### src/rtl/lsu_pkg.sv
// ============================================================================
// Module      : lsu_pkg
// Description : Shared types, funct3 encodings and byte-mask helper for the LSU.
// Revision    : 1.0 - initial release
// ============================================================================
`default_nettype none

package lsu_pkg;

  typedef enum logic [1:0] {
    S_IDLE       = 2'd0,
    S_LOAD_RSP   = 2'd1,
    S_STORE_WAIT = 2'd2,
    S_DONE       = 2'd3
  } state_t;

  localparam logic [2:0] F3_B  = 3'b000;
  localparam logic [2:0] F3_H  = 3'b001;
  localparam logic [2:0] F3_W  = 3'b010;
  localparam logic [2:0] F3_BU = 3'b100;
  localparam logic [2:0] F3_HU = 3'b101;

  // Byte-lane write mask for a store of the given size at the given offset.
  function automatic logic [3:0] lsu_mask(input logic [2:0] funct3, input logic [1:0] offset);
    logic [3:0] mask;
    case (funct3)
      F3_B, F3_BU: mask = 4'b0001 << offset;
      F3_H, F3_HU: mask = 4'b0011 << offset;
      default:     mask = 4'b1111;
    endcase
    return mask;
  endfunction

endpackage

`default_nettype wire

### src/rtl/lsu_load_align.sv
// ============================================================================
// Module      : lsu_load_align
// Description : Combinational lane extraction and sign/zero extension of loads.
// Revision    : 1.0 - initial release
// ============================================================================
`default_nettype none

module lsu_load_align
  import lsu_pkg::*;
#(
  parameter int width_p = 32
) (
  input  logic [width_p-1:0] word_i,
  input  logic [1:0]         offset_i,
  input  logic [2:0]         funct3_i,
  output logic [width_p-1:0] data_o
);

  logic [width_p-1:0] w_shifted;

  // Bring the addressed lane down to bit 0; word loads are always offset 0.
  assign w_shifted = word_i >> {offset_i, 3'b000};

  always_comb begin
    data_o = w_shifted;
    case (funct3_i)
      F3_B:    data_o = {{(width_p-8){w_shifted[7]}}, w_shifted[7:0]};
      F3_BU:   data_o = {{(width_p-8){1'b0}}, w_shifted[7:0]};
      F3_H:    data_o = {{(width_p-16){w_shifted[15]}}, w_shifted[15:0]};
      F3_HU:   data_o = {{(width_p-16){1'b0}}, w_shifted[15:0]};
      default: data_o = w_shifted;
    endcase
  end

endmodule

`default_nettype wire

### src/rtl/load_store_unit.sv
// ============================================================================
// Module      : load_store_unit
// Description : MEM-stage load/store front end for data_memory. Optional
//               performance counters are built when LSU_PERF_CNT_EN is defined.
// Revision    : 1.0 - initial release
// ============================================================================
`default_nettype none

module load_store_unit
  import lsu_pkg::*;
#(
  parameter int width_p = 32
) (
  input  logic               clk_i,
  input  logic               reset_i,
  input  logic               req_valid_i,
  output logic               req_ready_o,
  input  logic               req_store_i,
  input  logic [2:0]         req_funct3_i,
  input  logic [width_p-1:0] req_addr_i,
  input  logic [width_p-1:0] req_wdata_i,
  output logic               rsp_valid_o,
  output logic [width_p-1:0] rsp_data_o,
  output logic               rsp_error_o,
  output logic [width_p-1:0] mem_addr_o,
  output logic               mem_read_enable_o,
  output logic               mem_write_enable_o,
  output logic [width_p-1:0] mem_write_data_o,
  output logic [3:0]         mem_write_mask_o,
  input  logic [width_p-1:0] mem_read_data_i,
  input  logic               mem_busy_i,
  output logic [31:0]        load_count_o,
  output logic [31:0]        store_count_o,
  output logic [31:0]        stall_cycles_o
);

  state_t             r_state;
  state_t             w_next_state;
  logic [width_p-1:0] r_addr;
  logic [2:0]         r_funct3;
  logic [1:0]         r_offset;
  logic               r_error;

  logic               w_accept;
  logic               w_error;
  logic               w_full_word;
  logic [1:0]         w_offset;
  logic [width_p-1:0] w_load_data;

  assign w_offset    = req_addr_i[1:0];
  assign w_accept    = (r_state == S_IDLE) && req_valid_i && !reset_i;
  assign w_full_word = (req_funct3_i == F3_W);

  always_comb begin
    w_error = 1'b0;
    case (req_funct3_i)
      F3_B, F3_BU: w_error = 1'b0;
      F3_H, F3_HU: w_error = req_addr_i[0];
      F3_W:        w_error = (w_offset != 2'b00);
      default:     w_error = 1'b1;
    endcase
    // Only signed sizes exist for stores; the unsigned encodings are illegal.
    if (req_store_i && req_funct3_i[2]) begin
      w_error = 1'b1;
    end
  end

  // State register
  always_ff @(posedge clk_i or posedge reset_i) begin
    if (reset_i) begin
      r_state <= S_IDLE;
    end else begin
      r_state <= w_next_state;
    end
  end

  always_ff @(posedge clk_i or posedge reset_i) begin
    if (reset_i) begin
      r_addr   <= '0;
      r_funct3 <= 3'b000;
      r_offset <= 2'b00;
      r_error  <= 1'b0;
    end else if (w_accept) begin
      r_addr   <= req_addr_i;
      r_funct3 <= req_funct3_i;
      r_offset <= w_offset;
      r_error  <= w_error;
    end
  end

  // Next-state logic
  always_comb begin
    w_next_state = r_state;
    case (r_state)
      S_IDLE: begin
        if (w_accept) begin
          if (w_error) begin
            w_next_state = S_DONE;
          end else if (!req_store_i) begin
            w_next_state = S_LOAD_RSP;
          end else if (w_full_word) begin
            w_next_state = S_DONE;
          end else begin
            w_next_state = S_STORE_WAIT;
          end
        end
      end
      S_LOAD_RSP:   w_next_state = S_IDLE;
      S_STORE_WAIT: if (!mem_busy_i) w_next_state = S_IDLE;
      S_DONE:       w_next_state = S_IDLE;
      default:      w_next_state = S_IDLE;
    endcase
  end

  lsu_load_align #(
    .width_p (width_p)
  ) u_load_align (
    .word_i   (mem_read_data_i),
    .offset_i (r_offset),
    .funct3_i (r_funct3),
    .data_o   (w_load_data)
  );

  // Output logic
  always_comb begin
    req_ready_o        = 1'b0;
    rsp_valid_o        = 1'b0;
    rsp_data_o         = '0;
    rsp_error_o        = 1'b0;
    mem_read_enable_o  = 1'b0;
    mem_write_enable_o = 1'b0;
    mem_write_data_o   = '0;
    mem_write_mask_o   = 4'b0000;
    mem_addr_o         = r_addr;
    case (r_state)
      S_IDLE: begin
        req_ready_o = 1'b1;
        mem_addr_o  = reset_i ? '0 : req_addr_i;
        if (w_accept && !w_error) begin
          if (req_store_i) begin
            mem_write_enable_o = 1'b1;
            mem_write_mask_o   = lsu_mask(req_funct3_i, w_offset);
            mem_write_data_o   = req_wdata_i << {w_offset, 3'b000};
          end else begin
            mem_read_enable_o = 1'b1;
          end
        end
      end
      S_LOAD_RSP: begin
        rsp_valid_o = 1'b1;
        rsp_data_o  = w_load_data;
      end
      S_STORE_WAIT: begin
        // data_memory drops busy in its write-back cycle, using our held address.
        rsp_valid_o = !mem_busy_i;
      end
      S_DONE: begin
        rsp_valid_o = 1'b1;
        rsp_error_o = r_error;
      end
      default: begin
        rsp_valid_o = 1'b0;
      end
    endcase
  end

`ifdef LSU_PERF_CNT_EN
  logic [31:0] r_load_count;
  logic [31:0] r_store_count;
  logic [31:0] r_stall_cycles;

  always_ff @(posedge clk_i or posedge reset_i) begin
    if (reset_i) begin
      r_load_count   <= 32'd0;
      r_store_count  <= 32'd0;
      r_stall_cycles <= 32'd0;
    end else begin
      if (w_accept && !w_error && !req_store_i) begin
        r_load_count <= r_load_count + 32'd1;
      end
      if (w_accept && !w_error && req_store_i) begin
        r_store_count <= r_store_count + 32'd1;
      end
      if (req_valid_i && !req_ready_o) begin
        r_stall_cycles <= r_stall_cycles + 32'd1;
      end
    end
  end

  assign load_count_o   = r_load_count;
  assign store_count_o  = r_store_count;
  assign stall_cycles_o = r_stall_cycles;
`else
  assign load_count_o   = 32'd0;
  assign store_count_o  = 32'd0;
  assign stall_cycles_o = 32'd0;
`endif

endmodule

`default_nettype wire
### config.mk
export PLATFORM = ihp-sg13g2
export DESIGN_NAME = load_store_unit
export DESIGN_NICKNAME = d
export VERILOG_FILES = /design/src/rtl/lsu_pkg.sv /design/src/rtl/lsu_load_align.sv /design/src/rtl/load_store_unit.sv
export SDC_FILE = /design/constraint.sdc
export NUM_CORES = 1
export LEC_CHECK = 0
export ABC_AREA = 1
export BUFFER_PORTS_ARGS = -buffer_cell sg13g2_buf_2
export CAP_MARGIN = 25
export CELL_PAD_IN_SITES_DETAIL_PLACEMENT = 0
export CELL_PAD_IN_SITES_GLOBAL_PLACEMENT = 1
export CORE_UTILIZATION = 30
export DETAILED_ROUTE_END_ITERATION = 10
export PLACE_DENSITY = 0.89
export SYNTH_ARGS = -nofsm -noshare
export SYNTH_HDL_FRONTEND = slang
export SYNTH_HIERARCHICAL = 1
export SYNTH_SLANG_ARGS = --single-unit
export TNS_END_PERCENT = 5
### constraint.sdc
create_clock -name clk_i -period 1.7 [get_ports clk_i]
set_clock_uncertainty 0.05 [all_clocks]
set_input_delay 0.085 -clock clk_i [delete_from_list [all_inputs] [get_ports clk_i]]
set_output_delay 0.085 -clock clk_i [all_outputs]
set_load 0.05 [all_outputs]
==> results of run 1 <==
final timing paths:
kind                                start             endpoint  depth (start not counted)
setup / recovery               r_state[0]  mem_write_mask_o[2]                          9
setup reg to reg               r_state[0]           r_addr[26]                          8
max in group asynchronous         reset_i           r_addr[14]                          4
hold / removal             req_addr_i[15]           r_addr[15]                          3
min in group asynchronous         reset_i            r_addr[8]                          2
hold reg to reg                r_addr[20]           r_addr[20]                          2
report_power, final:
group	internal [mW]	switching [mW]
Clock	0.391	0.235
Sequential	1.47	0.0742
Combinational	0.527	1.13
Total	2.39	1.44
logic make-up (layout without fill, tap and decap cells):
family / count (synthesis) / in the layout
other: 1 / 96
flip-flops: 38 / 38
AO/OA/AOI/OAI: 147 / 147
buffers and inverters: 209 / 362
multiplexers: 2 / 2
AND/OR/NAND/NOR: 293 / 293
cells in the mapped netlist:
cell and number:
sg13g2_a21oi_1 43, sg13g2_a22oi_1 1, sg13g2_and2_1 2, sg13g2_and3_1 1
sg13g2_buf_1 119, sg13g2_buf_2 6, sg13g2_buf_4 6, sg13g2_buf_8 5
sg13g2_dfrbpq_1 38, sg13g2_inv_1 69, sg13g2_inv_2 1, sg13g2_inv_4 2
sg13g2_inv_8 1, sg13g2_mux2_1 2, sg13g2_nand2_1 136, sg13g2_nand2_2 5
sg13g2_nand2b_1 9, sg13g2_nand3_1 40, sg13g2_nor2_1 57, sg13g2_nor2_2 5
sg13g2_nor2b_1 32, sg13g2_nor2b_2 1, sg13g2_nor3_1 3, sg13g2_nor3_2 1
sg13g2_nor4_1 1, sg13g2_o21ai_1 103, sg13g2_tielo 1
registers in the layout, indices dropped and copies added, names as in the netlist:
| register | cells |
|---|---|
| r_state | 2 |
| r_addr | 32 |
| r_funct3 | 3 |
| r_error | 1 |
timing repair:
item,4_1_cts,5_1_grt
gates resized for setup,0,4
setup buffers,0,1
endpoints found under the setup margin,0,33
worst max-delay path: stages, from the launching register on:
cell             delay (ps)
sg13g2_dfrbpq_1         190
sg13g2_nor2_2            90
sg13g2_nand2_2           90
sg13g2_nor2b_2          120
sg13g2_nand2_2           90
sg13g2_nor3_2           100
sg13g2_buf_1            200
sg13g2_inv_1             90
sg13g2_o21ai_1          110
sg13g2_buf_2            170
final cells by class:
type,count,area share [%]
tie cells,96,7.458
flip-flops and latches,38,19.96
clock inverters,2,0.1165
multi-input cells,442,39.87
repair buffers,278,25.77
clock buffers,9,2.272
inverters,73,4.545
per-stage QoR:
step	hold WS, ps	instances
floorplan	134.4	785
global placement	208.2	926
detailed placement	209.3	926
CTS	25.43	937
global route	35.40	938
finish	35.93	938
per-layer routing:
metal,vias up,share of wire [%],wire length [um]
Metal1,2506,-,-
Metal2,2042,57,12570
Metal3,47,42,9166
Metal4,0,1.1,232
Metal5,-,0,0
==> results.txt, run 1 <==
The total count of max-transition violations in the final report is 0. The number of global-route vias before repair is 4,796. The area growth from synthesis to final layout is 31.05%. The final hold violation count is 0. In the layout the commonest cells are sg13g2_buf_2 (211), sg13g2_nand2_1 (136), sg13g2_o21ai_1 (103), sg13g2_tielo (96), sg13g2_inv_1 (70). The sequential cell area is around 1900 um^2. The clock network latency to the later pin of the worst-skew pair came out at ~170 ps. Detailed placement ended at an HPWL of about 19,000 um. Timing analysis after detailed placement gives a worst setup slack of 219.2 ps. The final design area excluding fillers is 9342 um^2.

The number of antenna violations at the first check in global routing is 0. The relative max-transition margin came out at 90.84%. The final critical delay including setup and external delays came out at 1544 ps. The total power density per cell area came out at 409.6 nW/um^2.

The post-layout utilization of the core came out at 40.23%. The average detailed-routed wire length per instance is 23.42 um. The post-layout worst setup margin is roughly 160 ps. The port buffer count came out at 208.

The kind of end point of the critical path is an output pin. The flow ran to the end, and the final reports show no timing, DRC or antenna violations. The number of buffers inserted for hold repair after clock tree synthesis came out at 0. Setup repair after global routing left no endpoint under its margin. The share of the synthesized area in the top cell type is 26.11%. The critical path start-end classification is reg -> out. After synthesis the cells add up to roughly 7100 um^2. The library cell used most frequently in the layout, excluding fill and tap cells, is sg13g2_buf_2. Global routing used slightly above 20% of the available Metal2 tracks. The CTS clock-pin slew for the worst setup and hold paths came out at 30 ps. 305 I/O pins were placed. The number of DRC violations after detailed-routing iteration 0 came out at 174. The total area of multi-input combinational cells is 3725 um^2. The horizontal die dimension came out at 189.2 um.

Max-cap violations in this run came to 0. The CTS H-tree depth is 3. The maximum ir drop on the vdd rail came out at 8.137 mV. The final critical-path share of the clock period came out at 90.82%. The sum of overflow across all layers after global routing is 0.

The leakage power total is 894.0 nW. Buffers inserted during clock tree synthesis total 9. The layer with the highest usage is Metal2. The endpoint arrival time on the critical path came out at roughly 1400 ps.

The area of the die came out at 35,780 um^2. The synthesized design contains 38 register bits. Yosys attributes the largest share of cell area to sg13g2_dfrbpq_1 (26%), sg13g2_nand2_1 (14%), sg13g2_o21ai_1 (13%). The number of inserted filler cells in the final layout came out at 1,617. The CTS sink count is 38. The kind of path behind the tightest hold check is in -> reg. The residual DRC count is 0. By area, the combinational part of the netlist is dominated by simple AND/OR/NAND/NOR gates. The number of nets at the end of the flow is 1,042.

The number of inserted diodes is 0. Synthesis instantiated 27 different standard cells from the library. After detailed routing, the number of vias per cell comes to 4.899. The antenna violation net count after detailed routing is 0.

The average footprint of a synthesized cell is 10.33 um^2. The maximum buffer depth of the clock tree came out at 2. The synthesized design spends more area on one cell type than any other, namely sg13g2_dfrbpq_1. The final total negative setup slack came out at 0 ps.

Across every metal layer, demand over resource in global routing totals 7.933%. The post-synthesis share of cell area spent on and, or, nand and nor gates is between 30 and 40%. TritonCTS built the clock tree.

The tap cell count is 0. The die span in y is ~190 um. The total detailed-routing wirelength is around 22,000 um. The placed standard-cell area is 9105 um^2.

The first detailed-routing pass ran for 6 iterations. The number of cell rows is 40. The gate count of the mapped netlist is between 600 and 700. The fraction of final layout cells with drive strength greater than 1 is about a quarter. The compound-cell area share of the yosys netlist came out at 18.73%. At the worst endpoint, the required time is 1560 ps.

The number of max-fanout violations in the final report came to 0. The first global-routing pass estimated ~33,000 um of wire. The maximum number of pins on one net before global-route repair came out at 9.

For the pin with the worst max-slew slack, the measured transition is 229.8 ps. The Metal3 track demand over resource in global routing is 12.22%. The portion of the post-synthesis area used by sequential elements is 26.11%. The Metal4 capacity usage during global routing came out at 0%. The category of the worst setup path launch point is a register. For this configuration, the core starts out at a cell density of 30.70%.

The design draws 3.827 mW. The buffer type at the clock tree root is sg13g2_buf_8. In this run the standard cell core region covers 23,220 um^2. The number of setup violations in the final report came out at 0. The global placement routability congestion is roughly 0.63. The count of vias placed by the detailed router came out at roughly 4,600. The highest net fanout along the worst path came out at 8. Measured against the total synthesized area, the mux share comes to less than 1%. The synthesized netlist devotes 0% of its cell area to XOR and XNOR gates. The number of warnings printed during yosys synthesis came out at 4. Derived from the worst setup path, the maximum achievable clock frequency is 0.6477 GHz. The register-to-register path setup slack is 330 ps.
No activity file was read; power rests on OpenSTA's default activity.
==> run 2: changes to the inputs <==
--- a/config.mk
+++ b/config.mk
@@ -5,12 +5,13 @@
 export SDC_FILE = /design/constraint.sdc
 export NUM_CORES = 1
 export LEC_CHECK = 0
-export ABC_AREA = 1
+export ABC_AREA = 0
 export BUFFER_PORTS_ARGS = -buffer_cell sg13g2_buf_2
 export CAP_MARGIN = 25
 export CELL_PAD_IN_SITES_DETAIL_PLACEMENT = 0
 export CELL_PAD_IN_SITES_GLOBAL_PLACEMENT = 1
-export CORE_UTILIZATION = 30
+export CORE_UTILIZATION = 32
+export CTS_CLUSTER_SIZE = 8
 export DETAILED_ROUTE_END_ITERATION = 10
 export PLACE_DENSITY = 0.89
 export SYNTH_ARGS = -nofsm -noshare
==> run 2 against run 1 <==
  * Critical path depth down 1
  * Largest power group unchanged
  * Area after synthesis is 3.7% higher
  * Cell area grew 2.3%
  * Highest routed layer unchanged
==> results.txt, run 2 <==
The flow ran to the end, and the final reports show no timing, DRC or antenna violations. STA classifies the critical path endpoint as an output pin. The worst-case IR drop observed on VDD is 8.921 mV. The sum of overflow across all layers after global routing came out at 0. The initial cell density of the core came out at 33.06%.

The number of detailed-route iterations in the first pass came out at 4. Setup repair after global routing could not meet its margin everywhere. The CTS H-tree depth is 3.

The number of nets at the end of the flow came out at 932. The total count of max-transition violations in the final report is 0. The leakage power total is 834.1 nW.

The top cell type by area accounts for between 20% and 30% of the synthesized area. Yosys printed 4 warnings. The number of buffers inserted for hold repair after clock tree synthesis came out at 0.

The slew at the pin closest to its max-slew limit is 384.2 ps. The clock share of power is about 16%. The total clock buffers created by CTS is 9. The worst path needs ~1600 ps of the cycle, external delays included. The net switching share of the total power came out at 37.14%. The net switching power is 1.459 mW. The number of different library cells in the post-synthesis netlist is 27. The detailed-route vias per instance is 5.099.

The internal power of the cells totals 2.468 mW. The critical path is of the reg -> out type. The estimated wirelength of the detail-placed design is 19,120 um. Summed over all instances, the cell type with the most area after synthesis is sg13g2_dfrbpq_1. The TritonCTS clock tree is built. The mapped cell area came out at ~7400 um^2.

The commonest cells after synthesis are sg13g2_buf_1 (119), sg13g2_nand2_1 (69), sg13g2_mux2_1 (62). The final hold violation count is 0. The final design area excluding fillers came out at about 9600 um^2. The number of max-fanout violations in the final report came out at 0. The portion of synthesized area spent on multiplexers is 15.22%. The final critical path takes up 93.99% of the cycle.

Pin placement for this block handled 305 I/O pins. The relative contribution of combinational cells to total power is 44.2%. Summing the areas of all xor and xnor instances in the mapped netlist gives 0.1964% of the synthesized area. The number of cell rows is 39. The fraction of final layout cells with drive strength greater than 1 is 29.71%.

The number of inserted filler cells in the final layout came out at 1,506. The final total power came out at 3.928 mW. The portion of the post-synthesis area used by sequential elements came out at 25.19%. The number of inserted diodes came out at 0. Leaving out fill and tap cells, the most frequent cell in the layout is sg13g2_buf_2. The CTS sink count came out at 38. The delay contributed by the slowest stage of the critical path came out at 200 ps. The residual DRC count is 0. The sequential cell area came out at approximately 1900 um^2. The flip-flop count of the largest register after layout is 32.

The average detailed-routed wire length per instance came out at 26.56 um. The number of antenna violations at the first check in global routing is 0. The synthesized design contains 38 register bits. The register with the most flip-flops is r_addr. The maximum number of pins on one net before global-route repair came out at 9. From synthesis to final layout, the design area changed by 29.28%.

The category of the worst setup path launch point is a register. The clock network latency to the later pin of the worst-skew pair is 170 ps. The tap cell count is 0.

On the critical path, the stage with the largest delay is an instance of sg13g2_dfrbpq_1. The number of setup violations in the final report came out at 0. The port buffer count came out at 208. The global placement routability congestion is approximately 0.6. The endpoint arrival time on the critical path came out at 1460 ps. The synthesized netlist devotes 27.62% of its cell area to simple gates.

For this block, the initial DRC count from the detailed router was approximately 170. The horizontal die dimension is ~190 um. The global-route total usage across every layer is 7.826%. The total power density per cell area is 411.0 nW/um^2. For the worst setup path, the data required time is 1560 ps. The total detailed-routing wirelength is 21,990 um. The largest registers in the layout are r_addr: 32 flops, r_funct3: 3 flops, r_state: 2 flops.

The number of global-route vias before repair came out at 4,423. After clock tree synthesis, the clock-pin slew on the worst setup and hold paths is 30 ps. The share of power burned in registers is 40.0%. The tree is rooted in a sg13g2_buf_8. The path class of the tightest hold or removal check is in -> reg. Max-cap violations in this run came to 0. sg13g2_buf_1 is the most common cell in the netlist. The first-pass GRT wire length is 31,490 um. The compound-cell area share of the yosys netlist came out at 14.58%. Of all nets on the critical path, the largest fanout is 8.

The gate count of the mapped netlist is 585. The relative max-transition margin is 84.68%. The achievable frequency is 0.6258 GHz. The antenna violation net count after detailed routing came out at 0. The count of vias placed by the detailed router came out at 4,222.

No sink is reached through more buffers than the 2 on the longest clock path. The total area of multi-input combinational cells came out at 4258 um^2. The die span in y came out at 187.0 um. The signal on the critical path passes through or2_1 > inv_2 > nand4_1 > buf_4 > buf_4 > buf_2 > nor4_1 > buf_2.

Ranked by total cell area, the synthesized netlist is headed by sg13g2_dfrbpq_1 (25%), sg13g2_mux2_1 (15%), sg13g2_buf_1 (12%). The placed standard-cell area came out at 9308 um^2. In the synthesized netlist the dominant register cell turns out to be sg13g2_dfrbpq_1.

The area of the placeable core is 22,360 um^2. The average footprint of a synthesized cell is around 13 um^2. The largest family of logic cells by synthesized area is simple AND/OR/NAND/NOR gates.

Leaving out fill and tap cells, the most frequent cells in the layout are sg13g2_buf_2 (213), sg13g2_tielo (96), sg13g2_nand2_1 (69), sg13g2_mux2_1 (62), sg13g2_buf_1 (61). The area of the die is 34,960 um^2.
## run 2: changes by cell type in the layout (fill, tap and decap cells not counted), sizes merged, moves of 38 or more
cell | before | now
nor2 | 62 | 24
o21ai | 103 | 48
nand2 | 141 | 69
mux2 | 2 | 62
inv | 75 | 17
and2 | 2 | 42
## run 2: power groups by stage
stage                     logic (mW)  registers [mW]  clock network [mW]
after floorplan                 1.38            1.54                   0
after global placement          1.71            1.58                   0
after detailed placement        1.71            1.58                   0
after CTS                       1.72            1.58               0.635
after global routing            1.87            1.60               0.672
final                           1.74            1.57               0.620
## run 2: stage by stage
step | std cells | worst slack (ps) | setup TNS [ps] | hold WS, ps | util, %
finish | 828 | 102.2 | 0 | 65.48 | 42.74
global route | 828 | -15.76 | -15.76 | 49.57 | 42.74
CTS | 827 | 63.15 | 0 | 54.80 | 42.62
detailed placement | 816 | 255.5 | 0 | 234.1 | 41.63
global placement | 816 | 305.7 | 0 | 231.3 | 41.63
floorplan | 680 | 128.8 | 0 | 164.1 | -
## run 2: cell type report
type	count	area share [%]
sequential	38	19.48
timing repair buffer	278	25.46
tie	96	7.291
inverter	15	0.8734
clock inverter	2	0.1139
clock buffer	9	2.221
multi-input combinational	390	44.56
## run 2: kinds of logic after synthesis
group                     Yosys count
and+or+nand+nor                   215
buffers and inverters             156
AOI/OAI and AO/OA                 112
muxes                              62
DFF                                38
xor gates and xnor gates            1
other                               1
## run 2: worst max-delay path: cells and delay by family, from the launching register on
kind	cells	cell delay, ps
buf+inv	5	620
flops	1	200
simple gates	3	490
## run 2: path summary, 6_finish.rpt
check                           slack (ps)              endpoint  cells past startpoint            from
worst max-delay path                   100  mem_write_data_o[27]                      8      r_state[1]
worst min register to register         260               r_error                      1         r_error
min in group asynchronous              340            r_addr[13]                      3         reset_i
max in group asynchronous              850            r_addr[10]                      5         reset_i
worst max register to register         420            r_addr[26]                      5      r_state[1]
worst min-delay path                    70            r_addr[12]                      2  req_addr_i[12]
## run 2: repair_timing
item / CTS / global route
setup buffers: 0 / 1
setup endpoints to repair: 0 / 15
resized for setup: 0 / 4
## run 2: layer usage
layer,vias to the layer above,GRT usage (%),wire [um]
Metal1,2300,-,-
Metal2,1867,19.53,12070
Metal3,55,12.47,9526
Metal4,0,0,399
Metal5,-,0,0
==> run 3: changes to the inputs <==
--- a/config.mk
+++ b/config.mk
@@ -10,10 +10,10 @@
 export CAP_MARGIN = 25
 export CELL_PAD_IN_SITES_DETAIL_PLACEMENT = 0
 export CELL_PAD_IN_SITES_GLOBAL_PLACEMENT = 1
-export CORE_UTILIZATION = 32
+export CORE_UTILIZATION = 34
 export CTS_CLUSTER_SIZE = 8
 export DETAILED_ROUTE_END_ITERATION = 10
-export PLACE_DENSITY = 0.89
+export PLACE_DENSITY = 0.94
 export SYNTH_ARGS = -nofsm -noshare
 export SYNTH_HDL_FRONTEND = slang
 export SYNTH_HIERARCHICAL = 1
==> constraint.sdc (replaced) <==
create_clock -name clk_i -period 1.9 [get_ports clk_i]
set_clock_uncertainty 0.05 [all_clocks]
set_input_delay 0.095 -clock clk_i [delete_from_list [all_inputs] [get_ports clk_i]]
set_output_delay 0.095 -clock clk_i [all_outputs]
set_load 0.05 [all_outputs]
==> run 3 against run 2 <==
  * Register-to-register slack better by 170 ps
  * Total power is 10% lower
  * Worst setup slack better by 58 ps
  * Cell area is 0.61% lower
==> results.txt, run 3 (synthesis gave the netlist of run 2 again) <==
The residual DRC count came out at 0. For this run the aggregate overflow at the end of global routing stands at 0. The net count of the finished layout is 929. The total detailed-routing wirelength is 21,780 um. From synthesis to final layout, the design area changed by 28.50%. The setup path with the least slack is of type reg -> out.

The flow ran to the end, and the final reports show no timing, DRC or antenna violations. The share of power burned in registers is 39.8%. The number of buffers inserted for hold repair after clock tree synthesis is 0. The number of max-fanout violations in the final report came out at 0.

The maximum buffer depth of the clock tree is 2. The die covers 33,290 um^2. The number of antenna violations at the first check in global routing came out at 0. The final total power came out at 3.519 mW. The kind of path behind the tightest hold check is in -> reg.

The final hold violation count is 0. Net switching is 37.47% of the power. The detailed-route vias per instance came out at 5.205. The horizontal die dimension is 182.4 um.

The post-CTS resize count is 0. The final critical-path share of the clock period came out at 91.57%. The count of vias placed by the detailed router is between 4,000 and 5,000. The tree is rooted in a sg13g2_buf_8.

The TritonCTS clock tree is built. Setup repair after global routing left no endpoint under its margin. The H-tree was split into 3 levels. The tool flagged a number of max-cap violations equal to 0.

The die is 182.4 um tall. r_addr holds more flip-flops than any other register. The internal power summed over all cells is approximately 2.2 mW.

The library cell used most frequently in the layout, excluding fill and tap cells, is sg13g2_buf_2. The initial cell density of the core came out at a little over a third. The relative contribution of combinational cells to total power is 44.3%.

The flip-flop count of the largest register after layout is 32. The number of global-route vias before repair is 4,584. The area of the placeable core came out at between 20,000 and 25,000 um^2. The number of top-level design ports came out at 305. The CTS sink count came out at 38. The first-pass GRT wire length is roughly 32,000 um. The number of detailed-route iterations in the first pass came out at 4. The estimated wirelength of the detail-placed design is 18,890 um. For the worst setup path, the data required time is about 1800 ps. In this run the power density over the cells is around 370 nW/um^2.

The slew at the pin closest to its max-slew limit is roughly 440 ps. The average detailed-routed wire length per instance came out at 26.40 um. The number of setup violations in the final report is 0. The tap cell count came out at 0.

Across the VDD grid, the largest voltage drop is 4.315 mV. The global placement routability congestion is about 0.6. The net switching power is 1.318 mW.

The port buffer count is 208. The total count of max-transition violations in the final report came out at 0. The top cell types in the final layout, fill and taps aside, are sg13g2_buf_2 (209), sg13g2_tielo (96), sg13g2_nand2_1 (69), sg13g2_buf_1 (66), sg13g2_mux2_1 (62). The kind of end point of the critical path is an output pin. The final total negative setup slack came out at 0 ps. The antenna violation net count after detailed routing is 0.

The post-CTS setup repair buffer count is 0. The final critical delay including setup and external delays is 1740 ps. For this run, the total global-route usage over all layers was measured as between 8 and 9%. The fraction of final layout cells with drive strength greater than 1 came out at 28.85%. The worst pin sits at a relative slew slack of 82.53%. STA classifies the critical path startpoint as a register.

The endpoint arrival time on the critical path is 1590 ps. In this run the core area contains 38 standard-cell rows. The maximum number of pins on one net before global-route repair came out at 9. The highest net fanout along the worst path is 8. After clock tree synthesis, the clock-pin slew on the worst setup and hold paths is 30 ps. The number of inserted diodes is 0. TritonCTS created 9 clock buffers. The number of DRC violations after detailed-routing iteration 0 is between 200 and 300. The leakage power total came out at ~760 nW.

The achievable frequency is 0.5748 GHz. In the final layout, the registers with the most flip-flops are r_addr: 32 flops, r_funct3: 3 flops, r_state: 2 flops. The clock share of power came out at 15.9%. The later pin in the worst-skew pair is clocked with a latency of about 170 ps.
==> run 3: changes by cell type in the layout (fill, tap and decap cells not counted) <==
cell	previous run	this run
sg13g2_buf_1	61	66
sg13g2_buf_2	213	209
sg13g2_buf_4	4	0
==> run 3: metrics by stage <==
step	util, %	cell area (um^2)	setup slack, ps	hold slack (ps)	instances
finish	45.02	9498	160.2	72.12	825
global route	45.02	9498	10.54	59.07	825
CTS	45.02	9498	147.0	64.92	825
detailed placement	43.96	9275	338.9	247.1	814
global placement	43.96	9275	370.3	244.0	814
floorplan	-	8081	308.8	174.1	680
==> run 3: critical path, cell delays in order, from the launching register on <==
cell             delay (ps)
sg13g2_dfrbpq_1         230
sg13g2_buf_1            170
sg13g2_mux2_1           210
sg13g2_nand3_1           60
sg13g2_nand3_1          340
sg13g2_a21o_1           210
sg13g2_and2_1            70
sg13g2_buf_2            130
==> run 3: final cells by class <==
| cell class | instances | area [um^2] |
|---|---|---|
| Clock buffer | 9 | 212.3 |
| Tie cell | 96 | 696.7 |
| Fill cell | 1393 | 11600 |
| Clock inverter | 2 | 10.89 |
| Multi-Input combinational cell | 390 | 4258 |
| Sequential cell | 38 | 1862 |
| Inverter | 15 | 83.46 |
| Timing Repair Buffer | 275 | 2375 |
==> run 3: routing by layer <==
| layer | wire [um] | up-vias | track usage (%) |
|---|---|---|---|
| Metal1 | - | 2290 | - |
| Metal2 | 11810 | 1940 | 21.32 |
| Metal3 | 9518 | 64 | 13.28 |
| Metal4 | 450 | 0 | 0 |
| Metal5 | 0 | - | 0 |
==> run 3: worst paths after layout <==
path / start / end / slack (ps) / cells past startpoint
worst max-delay path: r_addr[1] / rsp_data_o[30] / 160 / 7
worst min-delay path: req_addr_i[11] / r_addr[11] / 70 / 2
worst max register to register: r_state[0] / r_addr[29] / 590 / 5
worst min register to register: r_addr[14] / r_addr[14] / 270 / 1
max in group asynchronous: reset_i / r_addr[15] / 910 / 6
min in group asynchronous: reset_i / r_addr[31] / 470 / 4
==> run 3: power groups by stage <==
stage | sequential (mW) | clock (mW) | combinational [mW]
after floorplan | 1.38 | 0 | 1.24
after global placement | 1.41 | 0 | 1.54
after detailed placement | 1.41 | 0 | 1.55
after CTS | 1.40 | 0.568 | 1.55
after global routing | 1.42 | 0.606 | 1.68
final | 1.40 | 0.560 | 1.56
